This design was run with a modified .lib file in place of the original IHP SG13G2 PDK's. Gate delays, capacitances and power were changed (see the excerpt below), so these are not the results of the original IHP SG13G2. The PDK's .lef, .gds and wire RC files are unchanged.

**src/rtl/xor_update_issuer_if.sv**
```systemverilog
// Bundles the op request stream, the table-side issue/write signals, the query result stream
// and the status outputs of xor_update_issuer.
interface xor_update_issuer_if #(
  parameter int NUM_MUL     = 4,
  parameter int INDEX_WIDTH = 12,
  parameter int DATA_WIDTH  = 64
);
  logic                          in_valid;
  logic                          in_ready;
  logic                          in_op;
  logic [INDEX_WIDTH-1:0]        in_index;
  logic [NUM_MUL*DATA_WIDTH-1:0] in_data;
  logic [NUM_MUL-1:0]            in_mask;

  logic [INDEX_WIDTH-1:0]        rd_index;
  logic [INDEX_WIDTH-1:0]        write_reg_0_index;
  logic                          write_reg_0_valid;
  logic [NUM_MUL*DATA_WIDTH-1:0] rd_out_update;
  logic [NUM_MUL*DATA_WIDTH-1:0] write_reg_11_xor;
  logic [NUM_MUL-1:0]            arbiter_result;

  logic                          q_valid;
  logic                          q_ready;
  logic [INDEX_WIDTH-1:0]        q_index;
  logic [NUM_MUL*DATA_WIDTH-1:0] q_data;

  logic                          init_done;
  logic [31:0]                   stat_updates;
  logic [31:0]                   stat_queries;

  modport slave (
    input  in_valid, in_op, in_index, in_data, in_mask, rd_out_update, q_ready,
    output in_ready, rd_index, write_reg_0_index, write_reg_0_valid, write_reg_11_xor,
           arbiter_result, q_valid, q_index, q_data, init_done, stat_updates, stat_queries
  );

  modport master (
    output in_valid, in_op, in_index, in_data, in_mask, rd_out_update, q_ready,
    input  in_ready, rd_index, write_reg_0_index, write_reg_0_valid, write_reg_11_xor,
           arbiter_result, q_valid, q_index, q_data, init_done, stat_updates, stat_queries
  );
endinterface

```
**src/rtl/xor_update_issuer.sv**
```systemverilog
// Request-side front end of the banked XOR-hash table: zero-fill sweep after reset, fixed
// 2-cycle issue/write pipeline, buffered query results. Define XOR_ISSUER_STATS_EN for op counters.
module xor_update_issuer #(
  parameter int NUM_MUL     = 4,
  parameter int INDEX_WIDTH = 12,
  parameter int DATA_WIDTH  = 64,
  parameter int Q_DEPTH     = 4
) (
  input logic                clk,
  input logic                reset,
  xor_update_issuer_if.slave bus
);
  localparam int LW = NUM_MUL * DATA_WIDTH;
  localparam int PW = $clog2(Q_DEPTH);
  localparam int CW = PW + 2;
  // Last issued index reaches stage 11 while the counter reads depth+1.
  localparam logic [INDEX_WIDTH:0] INIT_END = (INDEX_WIDTH + 1)'((1 << INDEX_WIDTH) + 1);

  typedef enum logic {INIT, RUN} state_t;

  state_t                 state;
  logic [INDEX_WIDTH:0]   init_cnt;
  logic                   init_done_q;
  logic [INDEX_WIDTH-1:0] rd_index_q;

  logic                   run_ok;
  logic                   init_issue;
  logic                   accept;
  logic                   q_full_pred;
  logic [CW-1:0]          q_inflight;
  logic [INDEX_WIDTH-1:0] rd_idx_c;

  logic                   vld_p0, op_p0;
  logic [INDEX_WIDTH-1:0] idx_p0;
  logic [LW-1:0]          data_p0;
  logic [NUM_MUL-1:0]     mask_p0;

  logic                   vld_p1, op_p1;
  logic [INDEX_WIDTH-1:0] idx_p1;
  logic [LW-1:0]          data_p1;
  logic [NUM_MUL-1:0]     mask_p1;

  logic                   vld_p2, op_p2;
  logic [INDEX_WIDTH-1:0] idx_p2;
  logic [LW-1:0]          data_p2;
  logic [NUM_MUL-1:0]     mask_p2;

  logic [CW-1:0]          q_cnt;
  logic [PW-1:0]          wr_ptr, rd_ptr;
  logic [INDEX_WIDTH-1:0] qi_mem [Q_DEPTH];
  logic [LW-1:0]          qd_mem [Q_DEPTH];
  logic                   q_valid_c;
  logic                   push, pop;

  // Stage 0: accept/issue, combinational from the request
  always_comb begin
    run_ok       = (state == RUN) && !reset;
    init_issue   = (state == INIT) && !init_cnt[INDEX_WIDTH] && !reset;
    q_inflight   = CW'(vld_p1 & op_p1) + CW'(vld_p2 & op_p2);
    q_full_pred  = (q_cnt + q_inflight) >= CW'(Q_DEPTH);
    bus.in_ready = run_ok && (!bus.in_op || !q_full_pred);
    accept       = bus.in_valid && bus.in_ready;

    vld_p0  = init_issue || accept;
    op_p0   = run_ok && bus.in_op;
    idx_p0  = run_ok ? bus.in_index : init_cnt[INDEX_WIDTH-1:0];
    data_p0 = run_ok ? bus.in_data : '0;
    mask_p0 = run_ok ? bus.in_mask : '1;

    rd_idx_c              = vld_p0 ? idx_p0 : rd_index_q;
    bus.rd_index          = rd_idx_c;
    bus.write_reg_0_index = rd_idx_c;
    bus.write_reg_0_valid = vld_p0 && !op_p0;
  end

  // Stage 11: write-back and query capture
  always_comb begin
    bus.arbiter_result   = (vld_p2 && !op_p2) ? mask_p2 : '0;
    bus.write_reg_11_xor = (state == RUN) ? (bus.rd_out_update ^ data_p2) : '0;
    push                 = vld_p2 && op_p2;
    q_valid_c            = (q_cnt != '0);
    pop                  = q_valid_c && bus.q_ready;
    bus.q_valid          = q_valid_c;
    bus.q_index          = q_valid_c ? qi_mem[rd_ptr] : '0;
    bus.q_data           = q_valid_c ? qd_mem[rd_ptr] : '0;
  end

  assign bus.init_done = init_done_q;

  always_ff @(posedge clk) begin
    if (reset) begin
      state       <= INIT;
      init_cnt    <= '0;
      init_done_q <= 1'b0;
      rd_index_q  <= '0;
      vld_p1      <= 1'b0;
      vld_p2      <= 1'b0;
      q_cnt       <= '0;
      wr_ptr      <= '0;
      rd_ptr      <= '0;
    end else begin
      case (state)
        INIT: begin
          if (init_cnt == INIT_END) begin
            state       <= RUN;
            init_done_q <= 1'b1;
          end else begin
            init_cnt <= init_cnt + (INDEX_WIDTH + 1)'(1);
          end
        end
        default: ;
      endcase
      rd_index_q <= rd_idx_c;
      vld_p1     <= vld_p0;
      vld_p2     <= vld_p1;
      if (push) wr_ptr <= wr_ptr + PW'(1);
      if (pop)  rd_ptr <= rd_ptr + PW'(1);
      q_cnt <= q_cnt + CW'(push) - CW'(pop);
    end
  end

  // Stage 1 -> stage 11 payload and FIFO storage carry no reset
  always_ff @(posedge clk) begin
    op_p1   <= op_p0;
    idx_p1  <= idx_p0;
    data_p1 <= data_p0;
    mask_p1 <= mask_p0;
    op_p2   <= op_p1;
    idx_p2  <= idx_p1;
    data_p2 <= data_p1;
    mask_p2 <= mask_p1;
    if (push) begin
      qi_mem[wr_ptr] <= idx_p2;
      qd_mem[wr_ptr] <= bus.rd_out_update;
    end
  end

`ifdef XOR_ISSUER_STATS_EN
  logic [31:0] stat_upd_q;
  logic [31:0] stat_qry_q;

  always_ff @(posedge clk) begin
    if (reset) begin
      stat_upd_q <= '0;
      stat_qry_q <= '0;
    end else if (state == RUN) begin
      if (vld_p2 && !op_p2) stat_upd_q <= stat_upd_q + 32'd1;
      if (pop)              stat_qry_q <= stat_qry_q + 32'd1;
    end
  end

  assign bus.stat_updates = stat_upd_q;
  assign bus.stat_queries = stat_qry_q;
`else
  assign bus.stat_updates = '0;
  assign bus.stat_queries = '0;
`endif
endmodule
```
**src/flat_wrapper.sv**
```systemverilog
// flat-port wrapper written by rule: the top's interface ports become plain ports
module xor_update_issuer_flat 
#(
  parameter int NUM_MUL     = 4,
  parameter int INDEX_WIDTH = 12,
  parameter int DATA_WIDTH  = 64,
  parameter int Q_DEPTH     = 4
)
  (clk, reset, bus_in_valid, bus_in_op, bus_in_index, bus_in_data, bus_in_mask, bus_rd_out_update, bus_q_ready, bus_in_ready, bus_rd_index, bus_write_reg_0_index, bus_write_reg_0_valid, bus_write_reg_11_xor, bus_arbiter_result, bus_q_valid, bus_q_index, bus_q_data, bus_init_done, bus_stat_updates, bus_stat_queries);
  xor_update_issuer_if #(.NUM_MUL(NUM_MUL), .INDEX_WIDTH(INDEX_WIDTH), .DATA_WIDTH(DATA_WIDTH)) bus_i ();
  input logic clk;
  input logic reset;
  input wire logic [$bits(bus_i.in_valid)-1:0] bus_in_valid;
  input wire logic [$bits(bus_i.in_op)-1:0] bus_in_op;
  input wire logic [$bits(bus_i.in_index)-1:0] bus_in_index;
  input wire logic [$bits(bus_i.in_data)-1:0] bus_in_data;
  input wire logic [$bits(bus_i.in_mask)-1:0] bus_in_mask;
  input wire logic [$bits(bus_i.rd_out_update)-1:0] bus_rd_out_update;
  input wire logic [$bits(bus_i.q_ready)-1:0] bus_q_ready;
  output wire logic [$bits(bus_i.in_ready)-1:0] bus_in_ready;
  output wire logic [$bits(bus_i.rd_index)-1:0] bus_rd_index;
  output wire logic [$bits(bus_i.write_reg_0_index)-1:0] bus_write_reg_0_index;
  output wire logic [$bits(bus_i.write_reg_0_valid)-1:0] bus_write_reg_0_valid;
  output wire logic [$bits(bus_i.write_reg_11_xor)-1:0] bus_write_reg_11_xor;
  output wire logic [$bits(bus_i.arbiter_result)-1:0] bus_arbiter_result;
  output wire logic [$bits(bus_i.q_valid)-1:0] bus_q_valid;
  output wire logic [$bits(bus_i.q_index)-1:0] bus_q_index;
  output wire logic [$bits(bus_i.q_data)-1:0] bus_q_data;
  output wire logic [$bits(bus_i.init_done)-1:0] bus_init_done;
  output wire logic [$bits(bus_i.stat_updates)-1:0] bus_stat_updates;
  output wire logic [$bits(bus_i.stat_queries)-1:0] bus_stat_queries;
  assign bus_i.in_valid = bus_in_valid;
  assign bus_i.in_op = bus_in_op;
  assign bus_i.in_index = bus_in_index;
  assign bus_i.in_data = bus_in_data;
  assign bus_i.in_mask = bus_in_mask;
  assign bus_i.rd_out_update = bus_rd_out_update;
  assign bus_i.q_ready = bus_q_ready;
  assign bus_in_ready = bus_i.in_ready;
  assign bus_rd_index = bus_i.rd_index;
  assign bus_write_reg_0_index = bus_i.write_reg_0_index;
  assign bus_write_reg_0_valid = bus_i.write_reg_0_valid;
  assign bus_write_reg_11_xor = bus_i.write_reg_11_xor;
  assign bus_arbiter_result = bus_i.arbiter_result;
  assign bus_q_valid = bus_i.q_valid;
  assign bus_q_index = bus_i.q_index;
  assign bus_q_data = bus_i.q_data;
  assign bus_init_done = bus_i.init_done;
  assign bus_stat_updates = bus_i.stat_updates;
  assign bus_stat_queries = bus_i.stat_queries;
  xor_update_issuer #(.NUM_MUL(NUM_MUL), .INDEX_WIDTH(INDEX_WIDTH), .DATA_WIDTH(DATA_WIDTH), .Q_DEPTH(Q_DEPTH)) u_core (.clk(clk), .reset(reset), .bus(bus_i));
endmodule
```
**config.mk**
```make
export PLATFORM = ihp-sg13g2
export DESIGN_NAME = xor_update_issuer_flat
export DESIGN_NICKNAME = d
export VERILOG_FILES = /design/src/rtl/xor_update_issuer_if.sv /design/src/rtl/xor_update_issuer.sv /design/src/flat_wrapper.sv
export SDC_FILE = /design/constraint.sdc
export NUM_CORES = 2
export LEC_CHECK = 0
export ABC_AREA = 1
export BUFFER_PORTS_ARGS = -buffer_cell sg13g2_buf_2
export CAP_MARGIN = 20
export CORE_MARGIN = 24
export CORE_UTILIZATION = 55
export DETAILED_ROUTE_END_ITERATION = 12
export LIB_FILES = /design/modified/sg13g2_stdcell_typ_1p20V_25C.lib
export MAX_ROUTING_LAYER = Metal4
export PLACE_DENSITY = 0.85
export SETUP_SLACK_MARGIN = 0.1
export SLEW_MARGIN = 20
export SYNTH_ARGS = -nofsm -noshare
export SYNTH_HDL_FRONTEND = slang
export SYNTH_SLANG_ARGS = --single-unit
```
**constraint.sdc**
```tcl
create_clock -name clk -period 3.76 [get_ports clk]
set_input_delay 0.752 -clock clk [delete_from_list [all_inputs] [get_ports clk]]
set_output_delay 0.752 -clock clk [all_outputs]
set_load 0.005 [all_outputs]
```
**ihp-sg13g2_excerpts/config.mk**
```make
# From ihp-sg13g2/config.mk (excerpt)
# The design's config.mk overrides what is set with ?=.
export DONT_USE_CELLS += \
sg13g2_lgcp_1 \
sg13g2_sighold \
sg13g2_slgcp_1 \
sg13g2_dfrbp_2
export CORE_MARGIN ?= 17.5
export PLACE_DENSITY ?= 0.65
export MIN_ROUTING_LAYER    ?= Metal2
export MAX_ROUTING_LAYER    ?= Metal5
```
**ihp-sg13g2_excerpts/tech.lef**
```lef
# From ihp-sg13g2/lef/sg13g2_tech.lef (excerpt)
LAYER Metal1
  TYPE ROUTING ;
  DIRECTION HORIZONTAL ;
  PITCH 0.42 ;
  WIDTH 0.16 ;
END Metal1
LAYER Metal2
  TYPE ROUTING ;
  DIRECTION VERTICAL ;
  PITCH 0.48 ;
  WIDTH 0.20 ;
END Metal2
LAYER Metal3
  TYPE ROUTING ;
  DIRECTION HORIZONTAL ;
  PITCH 0.42 ;
  WIDTH 0.20 ;
END Metal3
LAYER Metal4
  TYPE ROUTING ;
  DIRECTION VERTICAL ;
  PITCH 0.48 ;
  WIDTH 0.20 ;
END Metal4
LAYER Metal5
  TYPE ROUTING ;
  DIRECTION HORIZONTAL ;
  PITCH 0.42 ;
  WIDTH 0.20 ;
END Metal5
# From ihp-sg13g2/lef/sg13g2_stdcell.lef (excerpt)
SITE CoreSite
  CLASS CORE ;
  SIZE 0.48 BY 3.78 ;
END CoreSite
```
**ihp-sg13g2_excerpts/setRC.tcl**
```tcl
# From ihp-sg13g2/setRC.tcl (excerpt)
# Resistance in kohm and capacitance in pF, per um of wire. Final timing uses extracted values instead.
set_layer_rc -layer Metal2 -resistance 2.53519E-03 -capacitance 1.69121E-04
set_layer_rc -layer Metal3 -resistance 1.54329E-03 -capacitance 1.82832E-04
set_layer_rc -layer Metal4 -resistance 6.31424E-04 -capacitance 1.66454E-04
set_layer_rc -layer Metal5 -resistance 6.84051E-04 -capacitance 8.57431E-05
set_wire_rc -signal -resistance 2.07259E-03 -capacitance 1.73072E-04
set_wire_rc -clock -resistance 2.48603E-03 -capacitance 1.44812E-04
```
**ihp-sg13g2_excerpts/modified/cells.lib**
```liberty
/* Modified .lib (not the original IHP SG13G2 values) */
/* An excerpt, not the whole library; the values are the modified ones that the flow read. Cells:
   for some kinds of gate, the type with the most total area after synthesis. It also covers part of
   the worst setup path after layout. Delay tables are given for some arcs of that path, cut to the
   rows and columns near its slews and loads. Of an arc's conditions, only those that set its delay
   on the path are kept. Further tables are examples, with their first few index points only. Other
   cells, attributes and tables are omitted. */
/* /design/modified/sg13g2_stdcell_typ_1p20V_25C.lib (modified) */
library (sg13g2_stdcell_typ_1p20V_25C) {
  delay_model : table_lookup;
  capacitive_load_unit (1,pf);
  leakage_power_unit : "1pW";
  time_unit : "1ns";
  voltage_unit : "1V";
  nom_voltage : 1.2;
  power_lut_template (POWER_7x7ds1) {
    variable_1 : input_transition_time;
    variable_2 : total_output_net_capacitance;
  }
  lu_table_template (TIMING_DELAY_7x7ds1) {
    variable_1 : input_net_transition;
    variable_2 : total_output_net_capacitance;
  }
  power_lut_template (passive_POWER_7x1ds1) {
    variable_1 : input_transition_time;
  }
  cell (sg13g2_a21oi_1) {
    area : 9.072;
    cell_leakage_power : 52.6594;
    pin (Y) {
      direction : "output";
      function : "!((A1*A2)+B1)";
      timing () {
        related_pin : "B1";
        timing_sense : negative_unate;
        timing_type : combinational;
        when : "(A1 * !A2)";
        cell_rise (TIMING_DELAY_7x7ds1) {
          index_1 ("0.0186, 0.0966, 0.174");
          index_2 ("0.001, 0.0234");
          values ( \
            "0.0677053, 0.272159", \
            "0.109356, 0.326072", \
            "0.134736, 0.377486" \
          );
        }
      }
    }
    pin (A1) {
      direction : "input";
      capacitance : 0.00434004;
      rise_capacitance : 0.00429972;
      fall_capacitance : 0.00438036;
    }
    pin (A2) {
      direction : "input";
      capacitance : 0.00439127;
      rise_capacitance : 0.00445798;
      fall_capacitance : 0.00432455;
    }
    pin (B1) {
      direction : "input";
      capacitance : 0.00414474;
      rise_capacitance : 0.00424627;
      fall_capacitance : 0.00404322;
    }
  }
  cell (sg13g2_and2_1) {
    area : 9.072;
    cell_leakage_power : 114.216;
    pin (X) {
      direction : "output";
      function : "(A*B)";
      timing () {
        related_pin : "A";
        timing_sense : positive_unate;
        timing_type : combinational;
        cell_rise (TIMING_DELAY_7x7ds1) {
          index_1 ("0.0186, 0.0966, 0.174");
          index_2 ("0.001, 0.0234");
          values ( \
            "0.0961314, 0.195869", \
            "0.142806, 0.243955", \
            "0.173436, 0.275783" \
          );
        }
      }
    }
    pin (A) {
      direction : "input";
      capacitance : 0.00251713;
      rise_capacitance : 0.00251893;
      fall_capacitance : 0.00251533;
    }
    pin (B) {
      direction : "input";
      capacitance : 0.00251076;
      rise_capacitance : 0.0025636;
      fall_capacitance : 0.00245791;
    }
  }
  cell (sg13g2_buf_2) {
    area : 9.072;
    cell_leakage_power : 72.618;
    pin (X) {
      direction : "output";
      function : "A";
    }
    pin (A) {
      direction : "input";
      capacitance : 0.00275022;
      rise_capacitance : 0.00279615;
      fall_capacitance : 0.0027043;
    }
  }
  cell (sg13g2_buf_4) {
    area : 14.5152;
    pin (X) {
      direction : "output";
      function : "A";
      timing () {
        related_pin : "A";
        timing_sense : positive_unate;
        timing_type : combinational;
        cell_rise (TIMING_DELAY_7x7ds1) {
          index_1 ("0.0966, 0.174, 0.3294");
          index_2 ("0.001, 0.0936");
          values ( \
            "0.163215, 0.274563", \
            "0.206, 0.320934", \
            "0.269723, 0.392438" \
          );
        }
      }
    }
    pin (A) {
      direction : "input";
      capacitance : 0.00388726;
      rise_capacitance : 0.00405216;
      fall_capacitance : 0.00372237;
    }
  }
  cell (sg13g2_buf_8) {
    area : 23.5872;
    pin (X) {
      direction : "output";
      function : "A";
      timing () {
        related_pin : "A";
        timing_sense : positive_unate;
        timing_type : combinational;
        cell_rise (TIMING_DELAY_7x7ds1) {
          index_1 ("0.0186, 0.0966");
          index_2 ("0.001, 0.1872");
          values ( \
            "0.0810121, 0.186631", \
            "0.135834, 0.243158" \
          );
        }
      }
    }
    pin (A) {
      direction : "input";
      capacitance : 0.00899407;
      rise_capacitance : 0.00914429;
      fall_capacitance : 0.00884386;
    }
  }
  cell (sg13g2_dfrbpq_1) {
    area : 48.9888;
    cell_leakage_power : 285.889;
    pin (Q) {
      direction : "output";
      function : "IQ";
      timing () {
        related_pin : "CLK";
        timing_sense : non_unate;
        timing_type : rising_edge;
        cell_rise (TIMING_DELAY_7x7ds1) {
          index_1 ("0.0186, 0.0966");
          index_2 ("0.001, 0.0234");
          values ( \
            "0.143807, 0.203832", \
            "0.178372, 0.238926" \
          );
        }
      }
    }
    pin (CLK) {
      direction : "input";
      capacitance : 0.00285277;
      rise_capacitance : 0.00305843;
      fall_capacitance : 0.00261283;
      internal_power () {
        rise_power (passive_POWER_7x1ds1) {
          index_1 ("0.0186, 0.0966, 0.174");
          values ( \
            "0.0130352, 0.0125794, 0.0126105" \
          );
        }
      }
    }
    pin (D) {
      direction : "input";
      capacitance : 0.00146221;
      rise_capacitance : 0.00145182;
      fall_capacitance : 0.00147261;
    }
    pin (RESET_B) {
      direction : "input";
      capacitance : 0.00523926;
      rise_capacitance : 0.00524949;
      fall_capacitance : 0.00523073;
    }
    ff (IQ,IQN) {
      clear : "RESET_B'";
      clocked_on : "CLK";
      next_state : "D";
    }
  }
  cell (sg13g2_inv_1) {
    area : 5.4432;
    cell_leakage_power : 49.7725;
    pin (Y) {
      direction : "output";
      function : "!(A)";
      timing () {
        related_pin : "A";
        timing_sense : negative_unate;
        timing_type : combinational;
        cell_rise (TIMING_DELAY_7x7ds1) {
          index_1 ("0.0186, 0.0966, 0.174");
          index_2 ("0.001, 0.0234, 0.039");
          values ( \
            "0.0228268, 0.0942356, 0.142232", \
            "0.0442151, 0.141391, 0.1913", \
            "0.0548998, 0.178743, 0.234473" \
          );
        }
      }
    }
    pin (A) {
      direction : "input";
      capacitance : 0.0029248;
      rise_capacitance : 0.00297758;
      fall_capacitance : 0.00287202;
    }
  }
  cell (sg13g2_mux2_1) {
    area : 18.144;
    cell_leakage_power : 165.047;
    pin (X) {
      direction : "output";
      function : "(!S*A0)+(S*A1)";
      timing () {
        related_pin : "A0";
        timing_sense : positive_unate;
        timing_type : combinational;
        cell_rise (TIMING_DELAY_7x7ds1) {
          index_1 ("0.0186, 0.0966, 0.174");
          index_2 ("0.001, 0.0234");
          values ( \
            "0.0979808, 0.185564", \
            "0.142025, 0.230021", \
            "0.171996, 0.2611" \
          );
        }
      }
    }
    pin (A0) {
      direction : "input";
      capacitance : 0.00289177;
      rise_capacitance : 0.00293593;
      fall_capacitance : 0.0028476;
    }
    pin (A1) {
      direction : "input";
      capacitance : 0.00299999;
      rise_capacitance : 0.00304398;
      fall_capacitance : 0.00295601;
    }
    pin (S) {
      direction : "input";
      capacitance : 0.00525232;
      rise_capacitance : 0.00530045;
      fall_capacitance : 0.00520419;
    }
  }
  cell (sg13g2_nand2_1) {
    area : 7.2576;
    cell_leakage_power : 57.6844;
    pin (Y) {
      direction : "output";
      function : "!(A*B)";
      timing () {
        related_pin : "A";
        timing_sense : negative_unate;
        timing_type : combinational;
        cell_rise (TIMING_DELAY_7x7ds1) {
          index_1 ("0.0186, 0.0966, 0.174");
          index_2 ("0.001, 0.0234, 0.039");
          values ( \
            "0.0320324, 0.122473, 0.183435", \
            "0.0616249, 0.182613, 0.24575", \
            "0.0763928, 0.230264, 0.300942" \
          );
        }
      }
    }
    pin (A) {
      direction : "input";
      capacitance : 0.0032611;
      rise_capacitance : 0.00330823;
      fall_capacitance : 0.00321397;
    }
    pin (B) {
      direction : "input";
      capacitance : 0.00336528;
      rise_capacitance : 0.00349851;
      fall_capacitance : 0.00323203;
    }
  }
  cell (sg13g2_nor2_1) {
    area : 7.2576;
    cell_leakage_power : 40.6325;
    pin (Y) {
      direction : "output";
      function : "!(A+B)";
      timing () {
        related_pin : "B";
        timing_sense : negative_unate;
        timing_type : combinational;
        cell_fall (TIMING_DELAY_7x7ds1) {
          index_1 ("0.174, 0.3294, 0.6408");
          index_2 ("0.001, 0.0234");
          values ( \
            "0.0572708, 0.161865", \
            "0.0723127, 0.215837", \
            "0.0916899, 0.294824" \
          );
        }
      }
      internal_power () {
        related_pin : "B";
        rise_power (POWER_7x7ds1) {
          index_1 ("0.0186, 0.0966, 0.174");
          index_2 ("0.001, 0.0234");
          values ( \
            "0.00255497, 0.00303285", \
            "0.00245955, 0.00274313", \
            "0.0026358, 0.00271783" \
          );
        }
      }
    }
    pin (A) {
      direction : "input";
      capacitance : 0.00440899;
      rise_capacitance : 0.00436766;
      fall_capacitance : 0.00445031;
    }
    pin (B) {
      direction : "input";
      capacitance : 0.00423264;
      rise_capacitance : 0.00433952;
      fall_capacitance : 0.00412574;
    }
  }
  cell (sg13g2_o21ai_1) {
    area : 9.072;
    cell_leakage_power : 49.3896;
    pin (Y) {
      direction : "output";
      function : "!((A1+A2)*B1)";
      timing () {
        related_pin : "A1";
        timing_sense : negative_unate;
        timing_type : combinational;
        cell_fall (TIMING_DELAY_7x7ds1) {
          index_1 ("0.0186, 0.0966");
          index_2 ("0.001, 0.0234, 0.039");
          values ( \
            "0.0454158, 0.138556, 0.201974", \
            "0.071748, 0.173024, 0.2369" \
          );
        }
      }
      internal_power () {
        related_pin : "B1";
        rise_power (POWER_7x7ds1) {
          index_1 ("0.0186, 0.0966, 0.174");
          index_2 ("0.001, 0.0234");
          values ( \
            "0.00167436, 0.0021821", \
            "0.00152273, 0.00194875", \
            "0.00166932, 0.00180573" \
          );
        }
      }
    }
    pin (A1) {
      direction : "input";
      capacitance : 0.00337155;
      rise_capacitance : 0.00346418;
      fall_capacitance : 0.00327892;
    }
    pin (A2) {
      direction : "input";
      capacitance : 0.0033406;
      rise_capacitance : 0.00352754;
      fall_capacitance : 0.00315366;
    }
    pin (B1) {
      direction : "input";
      capacitance : 0.00320963;
      rise_capacitance : 0.00329962;
      fall_capacitance : 0.00311964;
    }
  }
  cell (sg13g2_tiehi) {
    area : 7.2576;
    cell_leakage_power : 27.8717;
    pin (L_HI) {
      direction : "output";
      function : "1";
    }
  }
  cell (sg13g2_xnor2_1) {
    area : 14.5152;
    cell_leakage_power : 99.3312;
    pin (Y) {
      direction : "output";
      function : "!(A^B)";
      timing () {
        related_pin : "A";
        timing_sense : non_unate;
        timing_type : combinational;
        cell_rise (TIMING_DELAY_7x7ds1) {
          index_1 ("0.0186, 0.0966");
          index_2 ("0.001, 0.0234");
          values ( \
            "0.0685391, 0.234883", \
            "0.103242, 0.275415" \
          );
        }
      }
    }
    pin (A) {
      direction : "input";
      capacitance : 0.00775807;
      rise_capacitance : 0.00780387;
      fall_capacitance : 0.00771227;
    }
    pin (B) {
      direction : "input";
      capacitance : 0.00702187;
      rise_capacitance : 0.00705126;
      fall_capacitance : 0.00699247;
    }
  }
}
```
Results with the modified .lib:
The excerpt's cells in the synthesized netlist
Instances and area: dfrbpq_1 (count 1657, area 81174.4 um2); o21ai_1 (count 1361, area 12347.0 um2); nor2_1 (count 1369, area 9935.7 um2); nand2_1 (count 1098, area 7968.8 um2); inv_1 (count 565, area 3075.4 um2); buf_2 (count 333, area 3021.0 um2); a21oi_1 (count 276, area 2503.9 um2); buf_4 (count 115, area 1669.2 um2); buf_8 (count 7, area 165.1 um2); xnor2_1 (count 6, area 87.1 um2); mux2_1 (count 2, area 36.3 um2); and2_1 (count 1, area 9.1 um2); tiehi (count 1, area 7.3 um2); other types (17) (count 1308, area 11848.0 um2); all cells (count 8099, area 133848.3 um2).

Cell delays on the worst setup path of the routed design
With extracted wires. A load is pins plus wire; the timer also models wire resistance, so a delay can differ from the table's value at that load.

Path type: flip-flop to output port. Clock arrival at the launching flip-flop: 0.7036 ns.

Arc by arc: dfrbpq_1 (timing arc CLK -> Q, edges rise -> rise, wire delay to the input 0.0000 ns, input slew 0.0378 ns, fanout 2, load 0.0157 pF, arc delay 0.1918 ns); buf_8 (timing arc A -> X, edges rise -> rise, wire delay to the input 0.0001 ns, input slew 0.0663 ns, fanout 8, load 0.1311 pF, arc delay 0.1871 ns); buf_2 (timing arc A -> X, edges rise -> rise, wire delay to the input 0.0043 ns, input slew 0.1125 ns, fanout 8, load 0.0454 pF, arc delay 0.2427 ns); buf_2 (timing arc A -> X, edges rise -> rise, wire delay to the input 0.0009 ns, input slew 0.1475 ns, fanout 8, load 0.0432 pF, arc delay 0.2546 ns); buf_2 (timing arc A -> X, edges rise -> rise, wire delay to the input 0.0008 ns, input slew 0.1424 ns, fanout 5, load 0.0311 pF, arc delay 0.2248 ns); buf_4 (timing arc A -> X, edges rise -> rise, wire delay to the input 0.0005 ns, input slew 0.1087 ns, fanout 8, load 0.0414 pF, arc delay 0.2186 ns); o21ai_1 (timing arc A1 -> Y, edges rise -> fall, wire delay to the input 0.0002 ns, input slew 0.0847 ns, fanout 1, load 0.0071 pF, arc delay 0.0951 ns); a21oi_1 (timing arc B1 -> Y, edges fall -> rise, wire delay to the input 0.0001 ns, input slew 0.0677 ns, fanout 1, load 0.0108 pF, arc delay 0.1862 ns); nor2_1 (timing arc B -> Y, edges rise -> fall, wire delay to the input 0.0002 ns, input slew 0.1779 ns, fanout 1, load 0.0111 pF, arc delay 0.1050 ns); nor2_1 (timing arc B -> Y, edges fall -> rise, wire delay to the input 0.0002 ns, input slew 0.0743 ns, fanout 1, load 0.0043 pF, arc delay 0.0763 ns); buf_2 (timing arc A -> X, edges rise -> rise, wire delay to the input 0.0000 ns, input slew 0.0656 ns, fanout 1, load 0.0125 pF, arc delay 0.1396 ns).

Data arrival time: 2.6330 ns. Required time: 3.0080 ns. Slack: 0.3750 ns.

Results with the modified .lib:
==> impl_metrics.toml <==
[run_status]
status = "finished with violations"
violations = "max-fanout violations"

[timing]
hold_violations = 0
drv_fanout = 1
rsz0062_at_grt = "true"
fin_crit_ns = 3.38
fin_crit_sh_pct = 90.0
setup_slack_ns = 0.375
setup_viol = 0
worst-slew-pin-transition_ns = 0.570
slew_viol_final = 0
setup-tns-final_ns = 0
slew_headroom_pct = 77.3
skew_ns = 0.0147
fmax_mhz = 295

[grt]
grt_overflow = 0
grt_pass1_wl_um = 475000
grt_pass1_vias = 63122
grtUsageTotal_pct = 18.7
antenna_found_initial = 6
grt_max_degree = 17

[placement]
gp_congestion = 0.781
dpl_cell_area_um2 = 157000
place_ws_ns = 0.443
hpwl_um = 250000
portBuffers = 1088

[setup_path]
cp.required_ns = 3.01
crit_arrival_ns = 2.63
cp_common_cell = "buf_2"
slowest_delay_ns = 0.25
cp.depth = 10
rr_endpoint = "u_core.qd_mem[0][138]"
worstSetupPathType = "reg2out"
r2r_start = "u_core.op_p2"
crit_chain = "buf_8 -> buf_2 -> buf_2 -> buf_2 -> buf_4 -> o21ai_1 -> a21oi_1 -> nor2_1 -> nor2_1 -> buf_2"
cp-endpoint = "bus_q_data[22]"
cp_top_family = "buffers and inverters"
slowest_stage = "buf_2"
worst_setup_path_start_kind = "register"
r2r_cells = 10
endpoint_kind = "output pin"
crit_buf_inv = 6
crit_fanout = 8
r2r_setup_slack_ns = 1.11

[detailed_routing]
detail_route.wl_per_cell_um = 28.0
num_vias = 63837
routed_wl_um = 320000
ant_nets = 0
drc_errors = 0
dr.pass1.iters = 5
drtIter0Drc = 4696
viasPerCell = 5.59

[layout]
mostFrequentLayoutCell = "tiehi"
areaGrowthSynthToFinish_pct = 26.7
fin_area_um2 = 170000
drive_gt1_share_pct = 14.2
final_cell_mix = "1657 x tiehi, 1656 x dfrbpq_1, 1365 x nor2_1, 1361 x o21ai_1, 1229 x buf_2"
nets = 11938

[run]
drv_cap = 0

[synthesis]
postSynthCellCount = 8099
synth.avg_cell_area_um2 = 16.5
yosysWarningCount = 1
netlist_area_um2 = 134000
ys_ff_latch = 1657
synthDistinctLibCells = 30
synth_seq_area_share_pct = 60.6

[power_and_ir_drop]
clockPowerShare_pct = 33.5
leakage_nw = 2800
p_sw_mw = 10.1
p_comb_share_pct = 14.4
swShare_pct = 19.5
power.internal_mw = 41.4
powerDensity_nw_per_um2 = 304
power.total_mw = 51.5
ir_worst_vdd_mv = 21.7
p_seq_share_pct = 52.1

[clocking]
cts.sink_count = 1657
ctsHoldBuffers = 0
clock_latency_ns = 0.71
clock_path_buffers = 4
cts.clk_slew.worst_paths_ns = 0.04
cts_tree = "done"
htreeDepth = 5
root_buffer = "buf_16"
cts_buffers = 257

[floorplan]
die_area_um2 = 293000
start_util_pct = 55.7
core_um2 = 240000
ioPinCount = 1153
dieWidth_um = 541
dieHeight_um = 541
row_count = 129
taps = 0

[min_path]
hp-class = "reg2reg"
-- layer usage --
layer	up-vias	part of all wire [%]	GRT usage, %	wire length (um)
Metal1	32180	-	-	-
Metal2	29335	52	33.8	166000
Metal3	2322	43	20.9	137000
Metal4	0	5.4	0.723	17300
Metal5	-	0	-	0
-- stage by stage --
| stage | std cells | hold WS (ns) | utilization (%) |
|---|---|---|---|
| after floorplan | 9818 | 0.169 | - |
| after global placement | 11137 | 0.169 | 65.2 |
| after detailed placement | 11137 | 0.169 | 65.2 |
| after CTS | 11413 | 0.0443 | 70.4 |
| after global routing | 11423 | 0.0456 | 70.6 |
| final | 11424 | 0.173 | 70.6 |
-- cell usage after synthesis, drive strengths merged --
master / instances / share of area [%]
o21ai: 1361 / 9.2
dfrbpq: 1657 / 61
nor2: 1400 / 7.7
buf: 624 / 4.6
nor4: 1 / 0.0081
nand4: 1 / 0.0081
nor3: 556 / 3.8
nand2b: 4 / 0.027
tielo: 1 / 0.0054
a21oi: 276 / 1.9
xor2: 1 / 0.011
nor2b: 526 / 3.6
inv: 570 / 2.3
tiehi: 1 / 0.0054
and2: 1 / 0.0068
xnor2: 6 / 0.065
mux2: 2 / 0.027
nand3: 7 / 0.047
nand2: 1104 / 6.0
-- kinds of logic (layout without fill, tap and decap cells) --
logic type / count (synthesis) / after routing / share of synthesized area [%]
flops: 1657 / 1657 / 60.6
compound gates: 1637 / 1637 / 11.1
xor+xnor: 7 / 7 / 0.0759
other cells: 2 / 1724 / 0.0108
simple gates: 3600 / 3600 / 21.2
mux: 2 / 2 / 0.0271
buf+inv: 1194 / 2797 / 6.96
-- power groups by stage --
| stage | logic, mW | clock network (mW) | registers (mW) |
|---|---|---|---|
| after floorplan | 3.58 | 0 | 27.1 |
| after global placement | 7.02 | 0 | 27.1 |
| after detailed placement | 7.16 | 0 | 27.1 |
| after CTS | 7.30 | 17.3 | 26.8 |
| after global routing | 8.07 | 17.9 | 26.8 |
| final | 7.43 | 17.2 | 26.8 |
-- final cells by class --
cell class                 count  area (um^2)
antenna                        3         16.3
clock buffer                 274        12400
clock inverter                 1         5.44
fill                       10311        70800
inverter                     570         3130
multi-input combinational   5246        43400
sequential                  1657        81200
tie                         1721        12500
timing repair buffer        1952        17000
-- worst min path at each step --
| stage | startpoint | end | slack (ns) | cells after the start |
|---|---|---|---|---|
| 3_3_place_gp | u_core.data_p1[79] | u_core.data_p2[79] | 0.17 | 0 |
| 3_5_place_dp | u_core.data_p1[134] | u_core.data_p2[134] | 0.17 | 0 |
| 5_1_grt | bus_in_data[31] | u_core.data_p1[31] | 0.05 | 2 |
| 6_report | u_core.data_p1[51] | u_core.data_p2[51] | 0.17 | 0 |
| 4_1_cts | bus_in_data[208] | u_core.data_p1[208] | 0.04 | 2 |
| 2_1_floorplan | u_core.data_p1[0] | u_core.data_p2[0] | 0.17 | 0 |
-- repair_timing --
action,4_1_cts,5_1_grt
endpoints found under the setup margin,239,244
gates cloned,0,0
setup buffers,1,8
pin swaps,1,1
gates resized for setup,55,90
-- flip-flops by register name, summed over array words and instances (netlist names), 4 cells and up, named ones only --
| register | flops |
|---|---|
| u_core.mask_p1 | 4 |
| u_core.rd_index_q | 12 |
| u_core.qi_mem | 48 |
| u_core.qd_mem | 1024 |
| u_core.data_p1 | 256 |
| u_core.q_cnt | 4 |
| u_core.idx_p1 | 12 |
| u_core.idx_p2 | 12 |
| u_core.data_p2 | 256 |
| u_core.init_cnt | 13 |
| u_core.mask_p2 | 4 |
(Power assumes the default switching activity.)
